File: src/rtl/triangle_vertex_assembler_pkg.sv
// ----------------------------------------------------------------------------
// tri_pkg
// Shared definitions for the triangle vertex assembler slice.
//   XW, YW     : screen coordinate widths (x 0..2047, y 0..1023)
//   vertex_t   : one screen vertex {x, y}, no sign, no arithmetic applied
//   vcnt_e     : how far the current primitive has progressed
//                VCNT_0/1/2 = vertices collected towards a list-style triangle,
//                VCNT_STRIP = strip primed, every further vertex closes a triangle
// ----------------------------------------------------------------------------
package tri_pkg;

    localparam int XW = 11;
    localparam int YW = 10;

    typedef struct packed {
        logic [XW-1:0] x;
        logic [YW-1:0] y;
    } vertex_t;

    typedef enum logic [1:0] {
        VCNT_0     = 2'd0,
        VCNT_1     = 2'd1,
        VCNT_2     = 2'd2,
        VCNT_STRIP = 2'd3
    } vcnt_e;

endpackage

File: src/rtl/triangle_vertex_assembler_if.sv
// ----------------------------------------------------------------------------
// triangle_vertex_assembler_if
// Vertex stream feeding the assembler (valid/ready handshake).
//   in_valid   : vertex on vx/vy/in_last is valid
//   in_ready   : assembler takes the vertex this cycle
//   vx, vy     : vertex coordinates
//   in_last    : vertex closes the current primitive
//   strip_mode : 0 = triangle list, 1 = triangle strip (used at primitive start)
// Modports: master = vertex producer, slave = assembler.
// ----------------------------------------------------------------------------
interface triangle_vertex_assembler_if;

    logic                     in_valid;
    logic                     in_ready;
    logic [tri_pkg::XW-1:0]   vx;
    logic [tri_pkg::YW-1:0]   vy;
    logic                     in_last;
    logic                     strip_mode;

    modport master (
        output in_valid, vx, vy, in_last, strip_mode,
        input  in_ready
    );

    modport slave (
        input  in_valid, vx, vy, in_last, strip_mode,
        output in_ready
    );

endinterface

File: src/rtl/triangle_vertex_assembler.sv
// ----------------------------------------------------------------------------
// triangle_vertex_assembler
// Collects screen vertices into triangles (list or strip) for the area stage.
// Strip triangles alternate a/b so the winding, and thus the sign of the
// downstream signed area, stays the same along a whole strip.
// Ports:
//   CLOCK_50   : clock, all state on the rising edge
//   RESET_N    : asynchronous active-low reset
//   vin        : vertex stream (slave side of triangle_vertex_assembler_if)
//   tri_valid  : ax..cy hold a complete triangle
//   tri_ready  : area stage takes the triangle this cycle
//   ax..cy     : registered triangle vertices
//   tri_count  : triangles handed downstream, wraps at 2^CNTW
//   drop_err   : sticky, a primitive ended before it had three vertices
// ----------------------------------------------------------------------------
module triangle_vertex_assembler
    import tri_pkg::*;
#(
    parameter int CNTW = 16
) (
    input  logic                        CLOCK_50,
    input  logic                        RESET_N,
    triangle_vertex_assembler_if.slave  vin,
    output logic                        tri_valid,
    input  logic                        tri_ready,
    output logic [XW-1:0]               ax,
    output logic [YW-1:0]               ay,
    output logic [XW-1:0]               bx,
    output logic [YW-1:0]               by,
    output logic [XW-1:0]               cx,
    output logic [YW-1:0]               cy,
    output logic [CNTW-1:0]             tri_count,
    output logic                        drop_err
);

    vcnt_e           vcnt_q, vcnt_d;
    logic            odd_q, odd_d;
    logic            mode_q, mode_d;
    vertex_t         h0_q, h1_q;
    vertex_t         a_q, b_q, c_q;
    vertex_t         a_d, b_d;
    vertex_t         vin_v;
    logic            valid_q;
    logic [CNTW-1:0] count_q;
    logic            drop_q;
    logic            completes;
    logic            rdy;
    logic            accept;
    logic            emit;
    logic            load;
    logic            drop_set;

    // A completing vertex needs the output register, so it may only be taken
    // when that register is empty or being drained in this same cycle.
    assign vin_v        = vertex_t'{x: vin.vx, y: vin.vy};
    assign completes    = (vcnt_q == VCNT_2) || (vcnt_q == VCNT_STRIP);
    assign rdy          = !completes || !valid_q || tri_ready;
    assign vin.in_ready = rdy;
    assign accept       = vin.in_valid && rdy;
    assign emit         = valid_q && tri_ready;

    // Primitive progress register: vertex count, strip parity and the
    // topology latched when the primitive started.
    always_ff @(posedge CLOCK_50 or negedge RESET_N) begin
        if (!RESET_N) begin
            vcnt_q <= VCNT_0;
            odd_q  <= 1'b0;
            mode_q <= 1'b0;
        end else begin
            vcnt_q <= vcnt_d;
            odd_q  <= odd_d;
            mode_q <= mode_d;
        end
    end

    // Next-state decode. The second strip triangle onwards reuses the two
    // history vertices; odd triangles swap a/b to keep one winding. An in_last
    // vertex is still used normally and then the primitive restarts; if the
    // primitive never reached a triangle it is dropped and flagged.
    always_comb begin
        vcnt_d   = vcnt_q;
        odd_d    = odd_q;
        mode_d   = mode_q;
        load     = 1'b0;
        drop_set = 1'b0;
        a_d      = h0_q;
        b_d      = h1_q;
        if (accept) begin
            unique case (vcnt_q)
                VCNT_0: begin
                    mode_d = vin.strip_mode;
                    odd_d  = 1'b0;
                    vcnt_d = VCNT_1;
                end
                VCNT_1: begin
                    vcnt_d = VCNT_2;
                end
                VCNT_2: begin
                    load   = 1'b1;
                    odd_d  = mode_q;
                    vcnt_d = mode_q ? VCNT_STRIP : VCNT_0;
                end
                VCNT_STRIP: begin
                    load  = 1'b1;
                    odd_d = !odd_q;
                    if (odd_q) begin
                        a_d = h1_q;
                        b_d = h0_q;
                    end
                end
            endcase
            if (vin.in_last) begin
                vcnt_d   = VCNT_0;
                odd_d    = 1'b0;
                drop_set = !completes;
            end
        end
    end

    // Vertex history, triangle output register and status. A load in the
    // same cycle as an emit simply replaces the triangle and keeps valid high.
    always_ff @(posedge CLOCK_50 or negedge RESET_N) begin
        if (!RESET_N) begin
            h0_q    <= '0;
            h1_q    <= '0;
            a_q     <= '0;
            b_q     <= '0;
            c_q     <= '0;
            valid_q <= 1'b0;
            count_q <= '0;
            drop_q  <= 1'b0;
        end else begin
            if (accept) begin
                h0_q <= h1_q;
                h1_q <= vin_v;
            end
            if (load) begin
                a_q     <= a_d;
                b_q     <= b_d;
                c_q     <= vin_v;
                valid_q <= 1'b1;
            end else if (emit) begin
                valid_q <= 1'b0;
            end
            if (emit) begin
                count_q <= count_q + CNTW'(1);
            end
            if (drop_set) begin
                drop_q <= 1'b1;
            end
        end
    end

    assign tri_valid = valid_q;
    assign ax        = a_q.x;
    assign ay        = a_q.y;
    assign bx        = b_q.x;
    assign by        = b_q.y;
    assign cx        = c_q.x;
    assign cy        = c_q.y;
    assign tri_count = count_q;
    assign drop_err  = drop_q;

endmodule

File: src/flat_wrapper.sv
// flat-port wrapper written by rule: the top's interface ports become plain ports
module triangle_vertex_assembler_flat import tri_pkg::*;
#(
    parameter int CNTW = 16
)
  (CLOCK_50, RESET_N, tri_valid, tri_ready, ax, ay, bx, by, cx, cy, tri_count, drop_err, vin_in_valid, vin_vx, vin_vy, vin_in_last, vin_strip_mode, vin_in_ready);
  triangle_vertex_assembler_if vin_i ();
  input  logic CLOCK_50;
  input  logic RESET_N;
  output logic tri_valid;
  input  logic tri_ready;
  output logic [XW-1:0] ax;
  output logic [YW-1:0] ay;
  output logic [XW-1:0] bx;
  output logic [YW-1:0] by;
  output logic [XW-1:0] cx;
  output logic [YW-1:0] cy;
  output logic [CNTW-1:0] tri_count;
  output logic drop_err;
  input wire logic [$bits(vin_i.in_valid)-1:0] vin_in_valid;
  input wire logic [$bits(vin_i.vx)-1:0] vin_vx;
  input wire logic [$bits(vin_i.vy)-1:0] vin_vy;
  input wire logic [$bits(vin_i.in_last)-1:0] vin_in_last;
  input wire logic [$bits(vin_i.strip_mode)-1:0] vin_strip_mode;
  output wire logic [$bits(vin_i.in_ready)-1:0] vin_in_ready;
  assign vin_i.in_valid = vin_in_valid;
  assign vin_i.vx = vin_vx;
  assign vin_i.vy = vin_vy;
  assign vin_i.in_last = vin_in_last;
  assign vin_i.strip_mode = vin_strip_mode;
  assign vin_in_ready = vin_i.in_ready;
  triangle_vertex_assembler #(.CNTW(CNTW)) u_core (.CLOCK_50(CLOCK_50), .RESET_N(RESET_N), .vin(vin_i), .tri_valid(tri_valid), .tri_ready(tri_ready), .ax(ax), .ay(ay), .bx(bx), .by(by), .cx(cx), .cy(cy), .tri_count(tri_count), .drop_err(drop_err));
endmodule
File: config.mk
export PLATFORM = ihp-sg13g2
export DESIGN_NAME = triangle_vertex_assembler_flat
export DESIGN_NICKNAME = d
export VERILOG_FILES = /design/src/rtl/triangle_vertex_assembler_pkg.sv /design/src/rtl/triangle_vertex_assembler_if.sv /design/src/rtl/triangle_vertex_assembler.sv /design/src/flat_wrapper.sv
export SDC_FILE = /design/constraint.sdc
export NUM_CORES = 1
export LEC_CHECK = 0
export BUFFER_PORTS_ARGS = -buffer_cell sg13g2_buf_2
export CELL_PAD_IN_SITES_DETAIL_PLACEMENT = 0
export CELL_PAD_IN_SITES_GLOBAL_PLACEMENT = 1
export CORE_MARGIN = 22
export CORE_UTILIZATION = 35
export DETAILED_ROUTE_END_ITERATION = 12
export HOLD_SLACK_MARGIN = 0.05
export PLACE_DENSITY = 0.65
export RECOVER_POWER = 100
export SETUP_SLACK_MARGIN = 0.5
export SYNTH_ARGS = -nofsm -noshare
export SYNTH_HDL_FRONTEND = slang
export SYNTH_SLANG_ARGS = --single-unit
File: constraint.sdc
create_clock -name CLOCK_50 -period 1.4 [get_ports CLOCK_50]
set_input_delay 0.21 -clock CLOCK_50 [delete_from_list [all_inputs] [get_ports CLOCK_50]]
set_output_delay 0.21 -clock CLOCK_50 [all_outputs]
set_load 0.005 [all_outputs]
==> results.md, run 1 <==
- The placed wire-length estimate after detailed placement is 14400 um.
- The combined area of all synthesized cells is 9750 um2.
- The non-filler instance count after layout is 737.
- The compound-gate portion of the synthesized area is 8.58%.
- The via count of the first global-routing pass is 4440.
- By startpoint and endpoint, the worst setup path is classified as reg -> reg.
- The violation count after the first detailed-route iteration is 126.
- Compared with the post-synthesis result, the final layout area differs by 42.4%.
- The filler cells instantiated in the layout total 1521.
- The first global-routing pass estimated 31100 um of wire.
- The number of clock buffers added by TritonCTS is 49.
- The clock insertion delay at the later pin of the skew report is 0.37 ns.
- The deepest clock path buffer count is 3.
- Cell internal power was estimated by the tool at 11.5 mW.
- In this run the core area contains 43 standard-cell rows.
- The post-CTS clock slew at the launch and capture registers of the worst setup and hold paths is 0.02 ns.
- Across the run, the number of max-cap violations was 0.
- Sequential cells were found to cover 63.8% of the synthesized design area.
- The count of yosys warnings during synthesis is 1.
- The initial core utilization is 36.0%.
- The first-pass iteration count of the detailed router is 4.
- The xor and xnor area share after synthesis is 2.38%.
- The register bit total from synthesis is 127.
- The library cell used most frequently in the layout, excluding fill and tap cells, is sg13g2_buf_1.
- Entering global routing, the biggest net connects 17 pins.
- The share of the synthesized area in the top cell type is 63.8%.
- The top cell types in the final layout, fill and taps aside, are sg13g2_buf_1, sg13g2_dfrbpq_1, sg13g2_mux2_1.
- VDD sags by at most 5.50 mV.
- The worst-margin pin slew is 0.236 ns.
- Global routing used 6.14% of the available tracks.
- The number of nets in the synthesized netlist is 481.
- The worst clock skew on the final layout is 0.00289 ns.
- In this run switching power makes up 21.0% of total power.
- After synthesis, the largest family of logic cells by area is multiplexers.
- The clock network is responsible for 32.2% of the overall power.
- Static timing analysis puts the maximum clock frequency at 863 MHz.
- The class of the tightest hold or removal check is in -> reg.
- The analysis attributes to net switching a power of 3.07 mW.
- The mean cell area of the mapped netlist is 21.5 um2.
- The post-placement cell count is 603.
- Setup repair after global routing could not meet its margin everywhere.
- The worst path uses 82.8% of the clock period.
- The arrival time of data at the critical path endpoint is 1.40 ns.
- The number of design rule violations left after detail routing is 0.
- The checks that failed: fanout limit.
- The amount of wire on Metal3 after detailed routing is 9060 um.
- The number of antenna violations at the first check in global routing came to 0.
- The capture point of the critical path is u_core.odd_q$_DFFE_PN0P_.
- Summed over all layers, the routed wires come to 20400 um.
- STA classifies the critical path startpoint as a register.
- The core region is 27100 um2.
- The routed length per instance is 27.7 um.
- The final setup violation count is 0.
- The number of diodes added for antenna fixing is 0.
- The post-synthesis instance total is 454.
- The capture instance of the worst register-to-register path is u_core.odd_q$_DFFE_PN0P_.
- Buffers placed on the I/O ports in this run total 108.
- Global routing finished with a remaining overflow of 0.
- The area share of and/or/nand/nor cells after synthesis is 10.4%.
- The number of vias per cell is 5.60.
- For the worst setup path, the data required time is 1.64 ns.
- Clock tree synthesis selected as its root buffer the cell sg13g2_buf_8.
- Sequential cells account for 48.9% of the total power.
- The setup TNS is 0 ns.
- The flow inserted 0 tap cells.
- Multiplexer cells account for 12.1% of the synthesized area.
- The via count is 4128.
- The routability congestion estimate from global placement is 0.541.
- Ranked by total cell area, the synthesized netlist is headed by sg13g2_dfrbpq_1, sg13g2_mux2_1, sg13g2_o21ai_1.
- The number of cell instances on the worst register-to-register path is 7.
- The cell area after layout is 13900 um2.
- The die extent in x is 211 um.
- 109 I/O pins were placed.
- The worst register-to-register path begins at u_core.tri_valid$_DFFE_PN0P_.
- The least setup slack across all paths after layout is 0.241 ns.
- The count of antenna-violating nets left after detailed routing is 0.
- The leakage power summed over all cells is 942 nW.
- For this design the ratio of total power to cell area is 1050 nW/um2.
- The worst slew slack as a fraction of its limit is 90.6%.
- Synthesis instantiated 22 different standard cells from the library.
- The share of post-route cells with drive strength above 1 is 21.4%.
- The Metal4 layer wire length in the routed design is 63 um.
- The type of element capturing the critical path is a register.
- The die footprint is 44500 um2.
- Summing all placed instances gives a cell area of 11100 um2.
- The startpoint identified for the worst hold timing path is vin_in_valid.
- The largest area contributor in the netlist is sg13g2_dfrbpq_1.
- The die height is 211 um.
- The max-slew violation total from the final report is 0.
- The wire length on Metal2 is 11300 um.
- The startpoint of the most critical setup path is u_core.tri_valid$_DFFE_PN0P_.
- The maximum fanout count along the critical path is 8.
- The H-tree was split into 5 levels.
- The time the final worst path needs with I/O delays and setup is 1.16 ns.
- The power consumption is 14.6 mW.
- The combinational cell fraction of total power is 18.9%.
- The layout net count is 765.
- The total count of hold-check failures in the final report is 0.
- The number of sinks handled by clock tree synthesis is 127.
- The run finished, with violations left.
- The clock tree from TritonCTS is done.
- The number of max-fanout violations in the final report is 1.
- The worst register-to-register path has a setup slack of 0.24 ns.
- The pre-CTS setup slack is 0.159 ns.
## synthesized netlist by cell type, drive strengths merged
cell    count
a21o        2
a21oi      42
a22oi       2
and2       44
buf        29
dfrbpq    127
inv         7
mux2       65
nand2      50
nand2b      2
nand3      10
nand3b      1
nand4       4
nor2        3
nor2b       1
nor3        2
nor4        1
o21ai      45
or2         1
xnor2      12
xor2        4
## power by group through the flow
| stage | logic, mW | clock network (mW) | registers [mW] |
|---|---|---|---|
| detailed placement | 2.44 | 0 | 7.16 |
| CTS | 3.09 | 4.78 | 7.14 |
| global route | 3.08 | 4.96 | 7.27 |
| floorplan | 1.30 | 0 | 7.02 |
| global placement | 2.41 | 0 | 7.13 |
| finish | 2.77 | 4.70 | 7.15 |
## layout make-up
type	instances	area (um2)	share of cell area, %
clock buffers	49	1500	10.8
multi-input cells	291	3330	24.0
repair buffers	262	2740	19.7
flip-flops and latches	127	6270	45.2
clock inverters	1	5.44	0.0392
inverters	7	38.1	0.274
## metal layers
| metal | vias up | track usage [%] | share of wire [%] |
|---|---|---|---|
| Metal4 | 0 | 0 | 0.31 |
| Metal3 | 22 | 10.0 | 44 |
| Metal1 | 2230 | - | - |
| Metal5 | - | 0 | 0 |
| Metal2 | 1876 | 15.1 | 55 |
## metrics by stage
stage / hold slack [ns] / utilization [%]
after CTS: 0.0635 / 51.8
after global placement: 0.273 / 40.9
after global routing: 0.0914 / 51.3
final: 0.110 / 51.3
after detailed placement: 0.276 / 40.9
after floorplan: 0.268 / -
## worst min-delay path by stage
stage / cells after the start / endpoint / slack, ns
after floorplan: 1 / u_core.tri_count[15]$_DFFE_PN0P_ / 0.27
after global placement: 2 / u_core.ay[9]$_DFFE_PN0P_ / 0.27
after detailed placement: 2 / u_core.by[8]$_DFFE_PN0P_ / 0.28
after CTS: 3 / u_core.tri_count[1]$_DFFE_PN0P_ / 0.06
after global routing: 3 / u_core.vcnt_q[1]$_DFFE_PN0P_ / 0.09
final: 3 / u_core.vcnt_q[1]$_DFFE_PN0P_ / 0.11
## worst max-delay path, cell delays in order (launching register included)
cell,delay (ns)
sg13g2_dfrbpq_1,0.20
sg13g2_nand3b_1,0.06
sg13g2_buf_1,0.09
sg13g2_and2_1,0.12
sg13g2_buf_1,0.10
sg13g2_buf_1,0.20
sg13g2_nand4_1,0.19
sg13g2_nand3_1,0.08
## what timing repair did
item,in CTS,in global routing
pin swaps,20,43
endpoints found under the setup margin,134,150
hold endpoints to repair,46,0
resized for setup,107,83
gates cloned,0,0
hold buffers,24,0
setup buffers,36,24
## state kept, by name, summed over array words and instances, names as in the netlist
signal,flops
u_core.h0_q,21
u_core.odd_q,1
u_core.ay,10
u_core.drop_err,1
u_core.mode_q,1
u_core.bx,11
u_core.vcnt_q,2
u_core.h1_q,21
u_core.tri_valid,1
u_core.cx,11
u_core.tri_count,16
u_core.cy,10
u_core.ax,11
u_core.by,10
## logic make-up (layout without fill, tap and decap cells)
logic type,Yosys count,after routing
xor gates and xnor gates,16,16
and+or+nand+nor,119,119
buffers and inverters,36,319
DFF,127,127
AOI/OAI and AO/OA,91,91
muxes,65,65
Power figures use the tool's default switching activity.
==> inputs of run 2 (changes only) <==
--- a/config.mk
+++ b/config.mk
@@ -12,7 +12,7 @@
 export CORE_UTILIZATION = 35
 export DETAILED_ROUTE_END_ITERATION = 12
 export HOLD_SLACK_MARGIN = 0.05
-export PLACE_DENSITY = 0.65
+export PLACE_DENSITY = 0.68
 export RECOVER_POWER = 100
 export SETUP_SLACK_MARGIN = 0.5
 export SYNTH_ARGS = -nofsm -noshare
==> constraint.sdc (replaced) <==
create_clock -name CLOCK_50 -period 0.93 [get_ports CLOCK_50]
set_input_delay 0.1395 -clock CLOCK_50 [delete_from_list [all_inputs] [get_ports CLOCK_50]]
set_output_delay 0.1395 -clock CLOCK_50 [all_outputs]
set_load 0.005 [all_outputs]
==> run 2 against run 1 <==
The flow finishes with violations (hold timing, fanout limit, setup timing). Final cell count up 12%. Register-to-register slack got worse by 0.36 ns. Sequential share of layout area fell by 5.7 points. Clock skew is 0.0094 ns higher. Clock-buffer cell count grew 1. Clock power grew 52%. Core utilization increased by 7.4 points. Largest cell class unchanged.
==> results.md, run 2 (synthesis gave the netlist of run 1 again) <==
- The worst-margin pin slew was 0.236 ns (about the same).
- The type of the setup path with the least slack is reg -> reg (unchanged).
- The maximum fanout count along the critical path was 7 (was 8).
- The placed wire-length estimate after detailed placement was 14700 um (was 14400 um).
- The via count is 4436 (was 4128).
- The least setup slack across all paths after layout is -0.120 ns (was 0.241 ns).
- The number of design rule violations left after detail routing is 0 (unchanged).
- The peak supply drop is 14.2 mV (was 5.50 mV).
- The largest stage delay on the critical path is 0.19 ns (was 0.20 ns).
- The arrival time of data at the critical path endpoint is 1.28 ns (was 1.40 ns).
- The number of sinks handled by clock tree synthesis is 127 (unchanged).
- The amount of wire on Metal3 after detailed routing is 9400 um (was 9060 um).
- The number of cell instances on the worst register-to-register path is 8 (was 7).
- The deepest clock path buffer count was 3 (unchanged).
- The buffer type at the clock tree root is sg13g2_buf_8 (unchanged).
- The time the final worst path needs with I/O delays and setup was 1.05 ns (was 1.16 ns).
- The largest net degree at the start of global routing is 17 (unchanged).
- The first-pass GRT wire length was 32500 um (was 31100 um).
- The number of clock buffers inserted by TritonCTS is 49 (unchanged).
- The depth of the CTS H-tree is 5 (unchanged).
- Result of the run: finished with violations (unchanged).
- The clock insertion delay at the later pin of the skew report came to 0.37 ns (about the same).
- The number of diodes added for antenna fixing is 0 (unchanged).
- Top library cells by usage in the layout, fill and taps aside: sg13g2_buf_1, sg13g2_dfrbpq_1, sg13g2_buf_8 (was sg13g2_buf_1, sg13g2_dfrbpq_1, sg13g2_mux2_1).
- The area growth from synthesis to final layout is 63.0% (was 42.4%).
- The number of antenna violations at the first check in global routing is 0 (unchanged).
- The start of the worst register-to-register path is u_core.tri_valid$_DFFE_PN0P_ (unchanged).
- The first-pass iteration count of the detailed router is 4 (unchanged).
- The die footprint is 44500 um2 (unchanged).
- The most common library cell in the layout ignoring fill and taps is sg13g2_buf_1 (unchanged).
- The die height is 211 um (unchanged).
- The routability congestion estimate from global placement is 0.545 (was 0.541).
- Unrepaired setup endpoints after global routing: yes (unchanged).
- The via count of the first global-routing pass was 4690 (was 4440).
- The count of input and output buffers came to 108 (unchanged).
- The startpoint kind of the worst setup timing path is a register (unchanged).
- Cell chain of the critical path: nand2b_1 > nand3_1 > buf_8 > buf_4 > buf_16 > buf_16 > buf_16 > o21ai_1 (was nand3b_1 > buf_1 > and2_1 > buf_1 > buf_1 > nand4_1 > nand3_1).
- The class of the tightest hold or removal check is in -> reg (unchanged).
- The power density of the placed cells is 1550 nW/um2 (was 1050 nW/um2).
- The tap cell instance count was 0 (unchanged).
- The area of the core is 27100 um2 (unchanged).
- The number of max-fanout violations in the final report is 1 (unchanged).
- The remaining global-route overflow is 0 (unchanged).
- The type of element capturing the critical path is a register (unchanged).
- The violation count after the first detailed-route iteration is 144 (was 126).
- The most frequent cell on the critical path was sg13g2_buf_16 (was sg13g2_buf_1).
- The power consumption is 24.7 mW (was 14.6 mW).
- The leakage power summed over all cells is 868 nW (was 942 nW).
- The max-cap violation count was 0 (unchanged).
- The count of antenna-violating nets left after detailed routing came to 0 (unchanged).
- Failing checks: hold timing, fanout limit, setup timing (was fanout limit).
- The aggregate routed wire length is 21800 um (was 20400 um).
- The capture point of the critical path is u_core.ax[7]$_DFFE_PN0P_ (was u_core.odd_q$_DFFE_PN0P_).
- The final setup violation count is 84 (was 0).
- The row count is 43 (unchanged).
- The maximum operating frequency came to 952 MHz (was 863 MHz).
- The clock tree from TritonCTS is done (unchanged).
- The capture instance of the worst register-to-register path is u_core.ax[7]$_DFFE_PN0P_ (was u_core.odd_q$_DFFE_PN0P_).
- The worst clock skew on the final layout is 0.0122 ns (was 0.00289 ns).
- The smallest hold slack was -0.0597 ns (was 0.110 ns).
- The max-slew violation total from the final report was 0 (unchanged).
- The routed length per instance is 26.4 um (was 27.7 um).
- The startpoint of the most critical setup path is u_core.tri_valid$_DFFE_PN0P_ (unchanged).
- The slowest cell on the critical path is sg13g2_dfrbpq_2 (was sg13g2_dfrbpq_1).
- The data required time at the worst endpoint is 1.16 ns (was 1.64 ns).
- The number of vias per cell was 5.38 (was 5.60).
- The global-route usage over all layers is 6.46% (was 6.14%).
- The post-CTS clock slew at the launch and capture registers of the worst setup and hold paths came to 0.02 ns (about the same).
- The total I/O pin count is 109 (unchanged).
- The number of fill cells is 1384 (was 1521).
- The layout net count came to 851 (was 765).
- The cell area after placement came to 11800 um2 (was 11100 um2).
- The Metal4 layer wire length in the routed design is 99 um (was 63 um).
- The share of post-route cells with drive strength above 1 was 30.3% (was 21.4%).
- The worst slew slack as a fraction of its limit came to 90.6% (about the same).
- The internal reg-to-reg setup slack is -0.12 ns (was 0.24 ns).
- The die extent in x came to 211 um (unchanged).
- The cell area after layout is 15900 um2 (was 13900 um2).
- The total count of hold-check failures in the final report is 15 (was 0).
- The wire length on Metal2 is 12300 um (was 11300 um).
- The initial core utilization is 36.0% (unchanged).
- The post-route clock period utilization is 113% (was 82.8%).
[run 2: stage by stage]
| step | utilization (%) | setup WS [ns] | hold slack (ns) | setup TNS, ns | instances |
|---|---|---|---|---|---|
| detailed placement | 43.6 | -0.153 | 0.275 | -7.71 | 639 |
| floorplan | - | -0.0434 | 0.221 | -0.158 | 454 |
| CTS | 56.9 | -0.0579 | -0.0866 | -1.46 | 787 |
| global route | 58.7 | -0.183 | -0.0796 | -9.91 | 824 |
| global placement | 43.5 | -0.120 | 0.273 | -6.01 | 638 |
| finish | 58.7 | -0.120 | -0.0597 | -3.34 | 824 |
[run 2: critical path, delay by kind of cell, from the launching register on]
kind,cells,cell delay (ns)
AND/OR/NAND/NOR,2,0.18
AO/OA/AOI/OAI,1,0.10
buffers and inverters,5,0.44
flip-flops,1,0.19
[run 2: cell type report]
type / count / area, um2 / area share (%)
flip-flops and latches: 127 / 6270 / 39.4
repair buffers: 348 / 4670 / 29.4
clock buffers: 50 / 1510 / 9.51
inverters: 7 / 39.9 / 0.251
multi-input cells: 291 / 3390 / 21.4
clock inverters: 1 / 5.44 / 0.0343
[run 2: metal layers]
metal,track usage (%),vias up,share of wire [%]
Metal3,10.3,22,43
Metal2,16.2,2008,56
Metal5,0,-,0
Metal4,0,0,0.45
Metal1,-,2406,-
[run 2: worst min path at each step]
stage | depth (start not counted) | to | start | slack, ns
final | 2 | u_core.vcnt_q[1]$_DFFE_PN0P_ | vin_in_last | -0.06
after global routing | 2 | u_core.vcnt_q[1]$_DFFE_PN0P_ | vin_in_last | -0.08
after CTS | 2 | u_core.vcnt_q[1]$_DFFE_PN0P_ | vin_in_last | -0.09
after detailed placement | 2 | u_core.ay[2]$_DFFE_PN0P_ | u_core.ay[2]$_DFFE_PN0P_ | 0.28
after global placement | 1 | u_core.tri_count[15]$_DFFE_PN0P_ | u_core.tri_count[15]$_DFFE_PN0P_ | 0.27
after floorplan | 1 | u_core.vcnt_q[1]$_DFFE_PN0P_ | vin_in_last | 0.22
[run 2: power breakdown]
group	internal, mW	switching, mW	total, mW
sequential	9.99	0.766	10.8
combinational	4.33	2.45	6.78
clock	5.10	2.02	7.13
[run 2: repair_timing]
action | in CTS | in global routing
hold buffers | 12 | 3
setup buffers | 85 | 34
resized for setup | 159 | 61
hold endpoints to repair | 51 | 27
endpoints found under the setup margin | 217 | 217
pin swaps | 19 | 17
==> inputs of run 3 (changes only) <==
--- a/config.mk
+++ b/config.mk
@@ -8,7 +8,6 @@
 export BUFFER_PORTS_ARGS = -buffer_cell sg13g2_buf_2
 export CELL_PAD_IN_SITES_DETAIL_PLACEMENT = 0
 export CELL_PAD_IN_SITES_GLOBAL_PLACEMENT = 1
-export CORE_MARGIN = 22
 export CORE_UTILIZATION = 35
 export DETAILED_ROUTE_END_ITERATION = 12
 export HOLD_SLACK_MARGIN = 0.05
==> run 3 against run 2 <==
The run still ends with hold timing, fanout limit, setup timing unresolved. Clock-buffer cell count down 1. Clock skew down 0.0042 ns. First-iteration DRC count up 63%. Critical path depth down 3. Total power down 2.9%. Global-route usage up 0.49 points. Sequential power about the same. Maximum frequency down 3.3%. Clock power about the same.
==> results.md, run 3 (synthesis gave the netlist of run 1 again) <==
- The remaining global-route overflow was 0 (unchanged).
- The least setup slack across all paths after layout is -0.156 ns (was -0.120 ns).
- The number of clock buffers inserted by TritonCTS is 49 (unchanged).
- The leakage power summed over all cells is 895 nW (was 868 nW).
- Unrepaired setup endpoints after global routing: yes (unchanged).
- The via count is 4379 (was 4436).
- The max-slew violation total from the final report is 0 (unchanged).
- The startpoint of the most critical hold path is vin_in_last (unchanged).
- The total I/O pin count was 109 (unchanged).
- The die height came to 202 um (was 211 um).
- The internal reg-to-reg setup slack is -0.16 ns (was -0.12 ns).
- The die extent in x was 202 um (was 211 um).
- The peak supply drop is 25.8 mV (was 14.2 mV).
- The area of the core is 27100 um2 (unchanged).
- The placed wire-length estimate after detailed placement is 14200 um (was 14700 um).
- The total count of hold-check failures in the final report is 24 (was 15).
- The aggregate routed wire length is 21200 um (was 21800 um).
- The type of element capturing the critical path is a register (unchanged).
- The die footprint came to 40800 um2 (was 44500 um2).
- The type of the setup path with the least slack is reg -> reg (unchanged).
- The number of vias per cell is 5.49 (was 5.38).
- The arrival time of data at the critical path endpoint is 1.32 ns (was 1.28 ns).
- The sink of the worst hold path is u_core.vcnt_q[1]$_DFFE_PN0P_ (unchanged).
- The slowest cell on the critical path is sg13g2_nand4_1 (was sg13g2_dfrbpq_2).
- The largest net degree at the start of global routing is 17 (unchanged).
- The most frequent cell on the critical path was sg13g2_nand4_1 (was sg13g2_buf_16).
- The routed length per instance was 26.6 um (was 26.4 um).
- The data required time at the worst endpoint is 1.17 ns (was 1.16 ns).
- The time the final worst path needs with I/O delays and setup is 1.09 ns (was 1.05 ns).
- The share of post-route cells with drive strength above 1 was 27.9% (was 30.3%).
- The number of diodes added for antenna fixing is 0 (unchanged).
- The post-route clock period utilization is 117% (was 113%).
- The via count of the first global-routing pass is 4711 (was 4690).
- The combined flip-flop and latch cell area was 6270 um2 (about the same).
- The pre-CTS setup slack is -0.0880 ns (was -0.153 ns).
- The class of the tightest hold or removal check is in -> reg (unchanged).
- The smallest hold slack was -0.0526 ns (was -0.0597 ns).
- The internal portion of total power came to 18.9 mW (was 19.4 mW).
- The combinational cell fraction of total power is 25.5% (was 27.5%).
- The initial core utilization is 36.0% (unchanged).
- The largest stage delay on the critical path is 0.21 ns (was 0.19 ns).
- The number of max-fanout violations in the final report is 1 (unchanged).
- The startpoint kind of the worst setup timing path is a register (unchanged).
- The critical path's top delay family is simple AND/OR/NAND/NOR gates (was buffers and inverters).
- The area growth from synthesis to final layout was 56.1% (was 63.0%).
- The routability congestion estimate from global placement is 0.515 (was 0.545).
- The row count is 43 (unchanged).
- The count of antenna-violating nets left after detailed routing is 0 (unchanged).
- The critical path buffer and inverter count is 1 (was 5).
- The first-pass iteration count of the detailed router came to 4 (unchanged).
- Top library cells by usage in the layout, fill and taps aside: sg13g2_buf_1, sg13g2_dfrbpq_1, sg13g2_buf_8 (unchanged).
- The number of cell instances on the worst register-to-register path is 5 (was 8).
- Cell chain of the critical path: nand4_1 > buf_4 > nor4_2 > nand4_1 > xnor2_1 (was nand2b_1 > nand3_1 > buf_8 > buf_4 > buf_16 > buf_16 > buf_16 > o21ai_1).
- The register share of total power came to 44.7% (was 43.6%).
- The number of cells on the worst hold path is 2 (unchanged).
- The depth of the CTS H-tree is 5 (unchanged).
- The maximum fanout count along the critical path is 3 (was 7).
- The tap cell instance count is 0 (unchanged).
- The maximum operating frequency is 921 MHz (was 952 MHz).
- Failing checks: hold timing, fanout limit, setup timing (unchanged).
- The number of antenna violations at the first check in global routing is 0 (unchanged).
- The switching part of the total was 21.2% (was 21.3%).
- The most common library cell in the layout ignoring fill and taps is sg13g2_buf_1 (unchanged).
- The final setup violation count is 110 (was 84).
- The worst slew slack as a fraction of its limit is 90.6% (about the same).
- The power density of the placed cells is 1570 nW/um2 (was 1550 nW/um2).
- The layout net count is 825 (was 851).
- The worst-margin pin slew was 0.236 ns (about the same).
- The worst clock skew on the final layout is 0.00806 ns (was 0.0122 ns).
- The global-route usage over all layers came to 6.95% (was 6.46%).
- The power consumption is 23.9 mW (was 24.7 mW).
- The deepest clock path buffer count is 3 (unchanged).
- The number of fill cells is 1414 (was 1384).
- The start of the worst register-to-register path is u_core.tri_count[0]$_DFFE_PN0P_ (was u_core.tri_valid$_DFFE_PN0P_).
- The share of the core filled with cells came to 56.2% (was 58.7%).
- The max-cap violation count is 0 (unchanged).
- The first-pass GRT wire length is 32600 um (was 32500 um).
- The capture instance of the worst register-to-register path is u_core.tri_count[15]$_DFFE_PN0P_ (was u_core.ax[7]$_DFFE_PN0P_).
- The clock tree from TritonCTS is done (unchanged).
- The violation count after the first detailed-route iteration is 234 (was 144).
- The count of input and output buffers is 108 (unchanged).
- The clock insertion delay at the later pin of the skew report is 0.37 ns (about the same).
- The buffer type at the clock tree root is sg13g2_buf_8 (unchanged).
- The multi-input gate area in the final layout is 3380 um2 (was 3390 um2).
- The part of the total power dissipated in the clock network is 29.8% (was 28.9%).
- The number of design rule violations left after detail routing is 0 (unchanged).
- The switching power is 5.09 mW (was 5.24 mW).
- Result of the run: finished with violations (unchanged).
- The post-CTS clock slew at the launch and capture registers of the worst setup and hold paths is 0.02 ns (about the same).
- The number of sinks handled by clock tree synthesis came to 127 (unchanged).
run 3: changes by cell type in the layout (fill, tap and decap cells not counted), sizes merged:
cell	change
dlygate4sd3	-5
buf	-21
dlygate4sd2	-1
run 3: routing by layer:
layer   wire (um)  global-route usage [%]
Metal5          7                       0
Metal4        140                  0.0325
Metal3       8860                    10.6
Metal2      12200                    18.0
run 3: cell type report:
cell class | count | area share (%)
Multi-Input combinational cell | 291 | 22.2
Clock buffer | 49 | 9.88
Clock inverter | 1 | 0.0358
Timing Repair Buffer | 322 | 26.4
Inverter | 7 | 0.262
Sequential cell | 127 | 41.2
run 3: power by group through the flow:
stage / clock network [mW] / registers (mW) / logic (mW)
after CTS: 7.19 / 10.7 / 5.96
final: 7.13 / 10.7 / 6.11
after floorplan: 0 / 10.6 / 2.40
after global routing: 7.48 / 10.9 / 6.63
after global placement: 0 / 10.6 / 4.28
after detailed placement: 0 / 10.7 / 4.37
run 3: worst register-to-register path: stages (launching register included):
cell,delay (ns)
sg13g2_dfrbpq_2,0.19
sg13g2_nand4_1,0.12
sg13g2_buf_4,0.11
sg13g2_nor4_2,0.17
sg13g2_nand4_1,0.21
sg13g2_xnor2_1,0.15
run 3: stage by stage:
step                      area [um2]  TNS, ns  std cells
after global routing           15200   -15.85        797
after global placement         11900    -1.80        631
final                          15200    -5.37        797
after CTS                      14900    -1.57        763
after detailed placement       11900    -4.02        631
after floorplan                10300   -0.158        454
run 3: worst max path at each step:
stage               slack (ns)  cells past startpoint                             from                               end
floorplan                -0.04                      4     u_core.tri_valid$_DFFE_PN0P_  u_core.tri_count[11]$_DFFE_PN0P_
global placement         -0.07                      6                        tri_ready  u_core.tri_count[15]$_DFFE_PN0P_
detailed placement       -0.09                      6                        tri_ready  u_core.tri_count[15]$_DFFE_PN0P_
CTS                      -0.07                      5  u_core.tri_count[5]$_DFFE_PN0P_  u_core.tri_count[15]$_DFFE_PN0P_
global route             -0.24                      5  u_core.tri_count[0]$_DFFE_PN0P_  u_core.tri_count[15]$_DFFE_PN0P_
finish                   -0.16                      5  u_core.tri_count[0]$_DFFE_PN0P_  u_core.tri_count[15]$_DFFE_PN0P_
run 3: timing repair:
action,4_1_cts,5_1_grt
setup endpoints to repair,209,209
pin swaps,13,15
setup buffers,75,31
hold buffers,7,3
resized for setup,113,40
endpoints found under the hold margin,50,35
